[config.mk]
export PLATFORM = asap7
export DESIGN_NAME = cdce62002_spi_master
export DESIGN_NICKNAME = d
export VERILOG_FILES = /design/src/rtl/cdce62002_spi_master.sv
export SDC_FILE = /design/constraint.sdc
export NUM_CORES = 1
export LEC_CHECK = 0
export BUFFER_PORTS_ARGS = -buffer_cell BUFx2_ASAP7_75t_R
export CAP_MARGIN = 20
export CORE_ASPECT_RATIO = 1.1
export CORE_UTILIZATION = 60
export CORNER = WC
export DETAILED_ROUTE_END_ITERATION = 7
export PLACE_DENSITY = 0.89
export SLEW_MARGIN = 10
export SYNTH_ARGS = -nofsm -noshare
export SYNTH_HDL_FRONTEND = slang
export SYNTH_SLANG_ARGS = --single-unit
[constraint.sdc]
# times in ps, capacitances in fF
create_clock -name sysclk -period 857 [get_ports sysclk]
set_input_delay 171.4 -clock sysclk [delete_from_list [all_inputs] [get_ports sysclk]]
set_output_delay 171.4 -clock sysclk [all_outputs]
set_load 2 [all_outputs]
[src/rtl/cdce62002_spi_master.sv]
// CDCE62002 SPI master: shifts 32-bit words LSB first on LE/CLK/MOSI, with an optional read-back frame over MISO.
// Frame is 65*CLK_DIV cycles with LE low, then GAP_CYCLES with LE high; cmd_ready only in IDLE, commands while busy are dropped.
module cdce62002_spi_master #(
  parameter int CLK_DIV    = 1,
  parameter int GAP_CYCLES = 4
) (
  input  logic        sysclk,
  input  logic        reset_INV,
  input  logic        cmd_valid,
  output logic        cmd_ready,
  input  logic [31:0] cmd_data,
  input  logic        cmd_read,
  output logic        rsp_valid,
  output logic [31:0] rsp_data,
  output logic        busy,
  output logic        spi_clk,
  output logic        spi_mosi,
  output logic        spi_cs_INV,
  input  logic        spi_miso
);

  typedef enum logic [2:0] {
    IDLE     = 3'd0,
    WLEAD    = 3'd1,
    RLEAD    = 3'd2,
    SHIFT_HI = 3'd3,
    SHIFT_LO = 3'd4,
    GAP      = 3'd5
  } state_t;

  localparam logic [7:0] H_LAST = 8'(CLK_DIV - 1);
  localparam logic [7:0] G_LAST = 8'(GAP_CYCLES - 1);

  state_t      state, state_nxt;
  logic [7:0]  half_cnt;
  logic [7:0]  gap_cnt;
  logic [4:0]  bit_cnt;
  logic [31:0] tx_sh;
  logic [31:0] rx_sh;
  logic        is_read;
  logic        rd_frame;
  logic        half_done;
  logic        gap_done;
  logic        last_bit;
  logic        accept;

  assign half_done = (half_cnt == H_LAST);
  assign gap_done  = (gap_cnt == G_LAST);
  assign last_bit  = (bit_cnt == 5'd31);
  assign accept    = cmd_valid & cmd_ready;

  always_comb begin
    state_nxt = state;
    case (state)
      IDLE:         if (accept) state_nxt = WLEAD;
      WLEAD, RLEAD: if (half_done) state_nxt = SHIFT_HI;
      SHIFT_HI:     if (half_done) state_nxt = SHIFT_LO;
      SHIFT_LO:     if (half_done) state_nxt = last_bit ? GAP : SHIFT_HI;
      GAP:          if (gap_done) state_nxt = (is_read && !rd_frame) ? RLEAD : IDLE;
      default:      state_nxt = IDLE;
    endcase
  end

  // SPI pins are driven from dedicated flops, updated on the edge that enters each state.
  always_ff @(posedge sysclk or negedge reset_INV) begin
    if (!reset_INV) begin
      state      <= IDLE;
      cmd_ready  <= 1'b0;
      busy       <= 1'b0;
      rsp_valid  <= 1'b0;
      rsp_data   <= '0;
      spi_clk    <= 1'b0;
      spi_mosi   <= 1'b0;
      spi_cs_INV <= 1'b1;
      half_cnt   <= '0;
      gap_cnt    <= '0;
      bit_cnt    <= '0;
      tx_sh      <= '0;
      rx_sh      <= '0;
      is_read    <= 1'b0;
      rd_frame   <= 1'b0;
    end else begin
      state     <= state_nxt;
      cmd_ready <= (state_nxt == IDLE);
      rsp_valid <= 1'b0;
      half_cnt  <= (state_nxt == state) ? half_cnt + 8'd1 : 8'd0;
      gap_cnt   <= (state == GAP) ? gap_cnt + 8'd1 : 8'd0;
      case (state)
        IDLE: if (accept) begin
          tx_sh      <= {1'b0, cmd_data[31:1]};
          spi_mosi   <= cmd_data[0];
          spi_cs_INV <= 1'b0;
          is_read    <= cmd_read;
          rd_frame   <= 1'b0;
          bit_cnt    <= '0;
          rx_sh      <= '0;
          busy       <= 1'b1;
        end
        WLEAD, RLEAD: if (half_done) begin
          spi_clk <= 1'b1;
          if (rd_frame) rx_sh <= {spi_miso, rx_sh[31:1]};
        end
        SHIFT_HI: if (half_done) begin
          spi_clk <= 1'b0;
          if (last_bit) begin
            spi_mosi <= 1'b0;
          end else begin
            spi_mosi <= tx_sh[0];
            tx_sh    <= {1'b0, tx_sh[31:1]};
          end
        end
        SHIFT_LO: if (half_done) begin
          if (last_bit) begin
            spi_cs_INV <= 1'b1;
          end else begin
            bit_cnt <= bit_cnt + 5'd1;
            spi_clk <= 1'b1;
            if (rd_frame) rx_sh <= {spi_miso, rx_sh[31:1]};
          end
        end
        GAP: if (gap_done) begin
          if (is_read && !rd_frame) begin
            // Read frame clocks out zeros while MISO is shifted in.
            rd_frame   <= 1'b1;
            spi_cs_INV <= 1'b0;
            spi_mosi   <= 1'b0;
            tx_sh      <= '0;
            bit_cnt    <= '0;
          end else begin
            rsp_valid <= 1'b1;
            rsp_data  <= is_read ? rx_sh : 32'd0;
            busy      <= 1'b0;
          end
        end
        default: ;
      endcase
    end
  end

endmodule

==> impl_metrics.ini, run 1 <==
[timing]
hold_viol = 0
finalSetupTns_ps = 0
finalSetupViolations = 0
fmax_ghz = 1.46
worst_pin_slew_ps = 274
drv_slew = 0
rsz0062_at_grt = no
fin_crit_sh_pct = 80.1
worst_slew_margin_rel_pct = 14.4
period_minus_slack_ps = 686
fin_skew_ps = 8.57

[cts]
cts.sinks = 127
htree_levels = 4
postCtsSetupRepairBufs = 0
cts_buffers = 17
clock_latency_ps = 123
cts_tree = done
cts_resized = 0
cts-root-buf = BUFx4
postCtsHoldBufs = 0
clk_pin_slew_worst_paths_ps = 21
cts_max_path_buffers = 2

[final_layout]
drive_above_1_share_pct = 27.0
utilization_pct = 72.4
final_nets = 815
diodes = 0
fin_cells = 885
finish.instance_area_um2 = 112
syn_to_final_growth_pct = 17.1

[worst_setup_path]
worstSetupEndpointType = flop
r2r-start = state[2]
cp-startpoint = state[2]
critPathKind = flop to flop
crit_fanout = 31
r2r_cells = 6
crit_end = tx_sh[12]
rrSetupSlack_ps = 171
reg2reg_to = tx_sh[12]
crit_path_start_kind = flop
cp.arrival_ps = 775
required_ps = 946

[logic_synthesis]
yosysTopAreaCell = DFFASRHQNx1
ys_seq_area_share_pct = 50.1
avgSynthCellArea_um2 = 0.162
async_reset_ff_share_pct = 100
ys_warn_count = 1
yosysUniqueCellTypes = 31
synth_area_leaders = DFFASRHQNx1, AO31x2, OAI21x1
ys.flop_type = DFFASRHQNx1
synth_cells = 594
syn_area_um2 = 96.1
netlist.area_leader.share_pct = 50.1
synth_seq_cells = 127

[routing]
drtIter0Drc = 189
drtAntennaViolNets = 0
vias = 6482
drt_wl_total_um = 1770
first_pass_iters = 4
wl_m2_um = 575
dr_wl_m4_um = 190
viasPerCell = 7.32
drc = 0
wl_per_cell_um = 2.00
m3_length_um = 934

[place]
io_buffers = 74
dp_hpwl_um = 1220
place_area_um2 = 107
place_inst = 855
gp_congestion = 0.558

[min_path]
hold_class = primary input to asynchronous set/reset pin

[die]
core.rowCount = 48
fp.dieArea_um2 = 215
initial_core_util_pct = 61.8
die_h_um = 15.3
core_um2 = 155
num_io_pins = 75
chipWidth_um = 14.1

[power_and_ir_drop]
p_comb_share_pct = 47.9
clock_power_share_pct = 23.0
p_int_w = 0.000371
ir_worst_vdd_mv = 2.58
powerDensity_nw_per_um2 = 5540
leakagePower_nw = 1110
p_seq_share_pct = 29.1
power.total_w = 0.000623
p_sw_w = 0.000250
sw_frac_of_total_pct = 40.2

[run]
cap_violations = 0

[global_route]
grt-ovfl-total = 0
grt_pass1_vias = 5984
grt_max_degree = 67
track_usage_pct = 10.3
grt_first_pass_wirelength_um = 2890

[run_status]
status = completed
[cells in the final DEF (no fill, tap or decap)]
cell type,netlist,layout
AND2x2,15,15
AND3x1,19,19
AND4x1,13,13
AND5x1,3,3
AO21x1,11,11
AO221x1,5,5
AO22x1,30,30
AO31x2,32,32
AO32x1,1,1
AOI21x1,5,5
AOI221x1,1,1
BUFx10,0,19
BUFx2,44,82
BUFx3,2,4
BUFx4,0,1
BUFx5,0,2
BUFx8,0,4
DFFASRHQNx1,127,127
INVx1,82,81
INVx2,0,1
INVx3,1,3
INVx4,0,1
NAND2x1,12,12
NAND3x1,5,5
NOR2x1,3,3
NOR3x1,2,2
OA211x2,1,1
OA21x2,37,37
OA33x2,1,1
OAI21x1,47,47
OAI22x1,22,22
OR2x2,4,4
OR3x1,45,45
OR4x1,14,14
OR5x1,3,3
TIEHIx1,1,127
XOR2x2,6,6
[routing by layer]
metal,vias to the layer above,share of wire (%),global-route usage [%]
M1,2340,-,-
M2,3606,32,22.7
M3,468,53,21.4
M4,66,11,3.03
M5,2,3.8,3.62
M6,0,0.17,0
M7,-,0,0
[power groups by stage]
stage | combinational [W] | sequential (W) | clock, W
2_1_floorplan | 0.000281 | 0.000176 | 0
3_3_place_gp | 0.000286 | 0.000181 | 0
3_5_place_dp | 0.000294 | 0.000183 | 0
4_1_cts | 0.000295 | 0.000181 | 0.000144
5_1_grt | 0.000310 | 0.000183 | 0.000149
6_report | 0.000299 | 0.000181 | 0.000143
[cells in the mapped netlist, drive strengths merged, types with 11 or more instances]
cell type and number:
AND3 19, BUF 46, OAI21 47, AO31 32, AO21 11, OR4 14
OAI22 22, AND4 13, OA21 37, AND2 15, OR3 45, DFFASRHQN 127
INV 83, AO22 30, NAND2 12
[sequential cells by signal (all words and copies together), names as in the netlist]
name,cells
spi_clk,1
rsp_valid,1
gap_cnt,8
bit_cnt,5
half_cnt,8
spi_cs_INV,1
tx_sh,31
state,3
rsp_data,32
cmd_ready,1
is_read,1
rd_frame,1
spi_mosi,1
rx_sh,32
busy,1
[cell type report]
type	instances	area [µm²]
sequential	127	48.1
fill	667	42.9
multi-input combinational	337	40.8
timing repair buffer	85	6.34
tie	127	5.55
clock buffer	27	4.90
inverter	83	3.67
tap	96	2.80
clock inverter	3	0.233
[stage by stage]
stage / setup WS, ps / hold WS, ps
2_1_floorplan: 359 / 78.3
3_3_place_gp: 213 / 81.8
3_5_place_dp: 198 / 82.4
4_1_cts: 190 / 80.1
5_1_grt: 160 / 76.3
6_report: 171 / 79.2
[cell families after synthesis]
kind of cell / synth area share (%)
AOI/OAI and AO/OA: 27.8
and+or+nand+nor: 13.7
buffers and inverters: 7.33
DFF: 50.1
xor gates and xnor gates: 1.00
other: 0.0455
[critical path, cell delays in order (launching register included)]
cell,delay (ps)
DFFASRHQNx1,139
INVx1,66
AND3x1,136
AOI221x1,88
NAND3x1,47
BUFx2,95
OA21x2,66
[worst min-delay path by stage]
| stage | to | slack, ps | depth (start not counted) | startpoint |
|---|---|---|---|---|
| detailed placement | rsp_data[14] | 82 | 1 | rsp_data[14] |
| global placement | rsp_data[23] | 82 | 1 | rsp_data[23] |
| floorplan | rx_sh[0] | 78 | 1 | rx_sh[0] |
| global route | rx_sh[31] | 76 | 3 | spi_miso |
| finish | rsp_data[9] | 79 | 1 | reset_INV |
| CTS | rx_sh[31] | 80 | 3 | spi_miso |
Note: power is estimated with default switching activity, not from simulation.
==> inputs of run 2 (changes only) <==
Settings changed: CORE_UTILIZATION 60 to 54, PLACE_DENSITY 0.89 to 0.85.
Clock period 857 ps to 615 ps, I/O delays scaled along.
==> impl_metrics.ini, run 2 (synthesized netlist as in run 1, its figures left out) <==
[worst_setup_path]
crit_path_start_kind = flop
worstSetupEndpointType = flop
rrSetupSlack_ps = 49
critPathKind = flop to flop
crit_buf_inv = 2
path_cells = INVx1 > AND3x1 > AOI221x1 > NAND3x1 > BUFx3 > OA21x2
crit_family = simple AND/OR/NAND/NOR gates
slowest_stage = DFFASRHQNx1
required_ps = 704
crit_fanout = 31
cpPeakStageDelay_ps = 122
cp.arrival_ps = 654

[global_route]
grt_max_degree = 79
grt-ovfl-total = 0
grt_first_pass_wirelength_um = 2880
grt_pass1_vias = 6091
track_usage_pct = 9.21

[cts]
cts_buffers = 17
cts.sinks = 127
clock_latency_ps = 123
cts-root-buf = BUFx4
postCtsHoldBufs = 0
htree_levels = 4
postCtsSetupRepairBufs = 0
clk_pin_slew_worst_paths_ps = 22
cts_max_path_buffers = 2
cts_resized = 0
cts_tree = done

[place]
place_inst = 869
io_buffers = 74
gp_congestion = 0.607
place_area_um2 = 108
dp_hpwl_um = 1230

[die]
core_um2 = 175
die_h_um = 16.0
chipWidth_um = 14.7
fp.dieArea_um2 = 235
core.rowCount = 51
num_io_pins = 75
initial_core_util_pct = 55.0

[final_layout]
finish.instance_area_um2 = 114
fin_cells = 900
largest_registers = rsp_data (32), rx_sh (32), tx_sh (31)
final_nets = 823
drive_above_1_share_pct = 27.8
syn_to_final_growth_pct = 18.2
nFillCells = 790
diodes = 0
most-common-layout-cells = DFFASRHQNx1, TIEHIx1, BUFx2

[routing]
wl_per_cell_um = 1.94
drc = 0
vias = 6474
drtAntennaViolNets = 0
first_pass_iters = 4
drtIter0Drc = 135
viasPerCell = 7.19
drt_wl_total_um = 1740

[timing]
hold_viol = 0
finalSetupViolations = 0
drv_slew = 0
worst_pin_slew_ps = 264
fmax_ghz = 1.77
fin_skew_ps = 7.51
rsz0062_at_grt = no
finalSetupTns_ps = 0
period_minus_slack_ps = 566
hold_slack_ps = 29.3
fin_crit_sh_pct = 92.0
worst_slew_margin_rel_pct = 17.4

[run]
cap_violations = 0

[power_and_ir_drop]
ir_worst_vdd_mv = 3.86
powerDensity_nw_per_um2 = 7720
leakagePower_nw = 1130

[run_status]
status = completed

[min_path]
hold_class = primary input to asynchronous set/reset pin
run 2: cell types whose count changed in the layout (fill, tap and decap cells not counted), sizes merged:
| cell | previous run | this run |
|---|---|---|
| BUF | 112 | 118 |
| INV | 86 | 89 |
run 2: metal layers:
layer,GRT usage (%),vias up,wire [µm]
M2,20.4,3642,573
M6,0,0,0
M1,-,2357,-
M4,3.02,67,182
M5,2.59,0,49
M7,0,-,0
M3,19.2,408,936
run 2: final cells by class:
type / instances / area, µm² / area share (%)
clock buffers: 25 / 4.75 / 4.19
clock inverters: 6 / 0.539 / 0.475
inverters: 83 / 3.67 / 3.24
multi-input cells: 337 / 40.8 / 36.0
flip-flops and latches: 127 / 48.1 / 42.4
well taps: 102 / 2.97 / 2.62
tie cells: 127 / 5.55 / 4.89
repair buffers: 93 / 7.09 / 6.24
run 2: worst reg2reg max path: stages (launching register included):
cell	delay, ps
DFFASRHQNx1	122
INVx1	60
AND3x1	98
AOI221x1	70
NAND3x1	43
BUFx3	74
OA21x2	64
run 2: worst paths after layout:
path	start	endpoint	cells after the start
worst min-delay path	reset_INV	rsp_data[8]	1
worst max register to register	state[2]	tx_sh[28]	6
min in group sysclk	spi_miso	rx_sh[31]	3
max in group asynchronous	reset_INV	rx_sh[24]	2
worst min register to register	rsp_data[21]	rsp_data[21]	1
worst max-delay path	state[2]	tx_sh[28]	6
run 2: per-stage QoR:
stage / utilization (%) / total power [W] / worst slack (ps)
2_1_floorplan: - / 0.000636 / 117
3_3_place_gp: 62.0 / 0.000658 / 87.0
3_5_place_dp: 62.0 / 0.000670 / 69.1
4_1_cts: 65.0 / 0.000875 / 63.8
5_1_grt: 65.0 / 0.000904 / 29.7
6_report: 65.0 / 0.000877 / 49.4
run 2: report_power, final:
part	switching (W)	total (W)	leakage (nW)	internal (W)
clock	0.0000761	0.000204	105	0.000128
sequential	0.0000335	0.000250	262	0.000216
combinational	0.000243	0.000423	766	0.000179
total	0.000352	0.000877	1130	0.000523
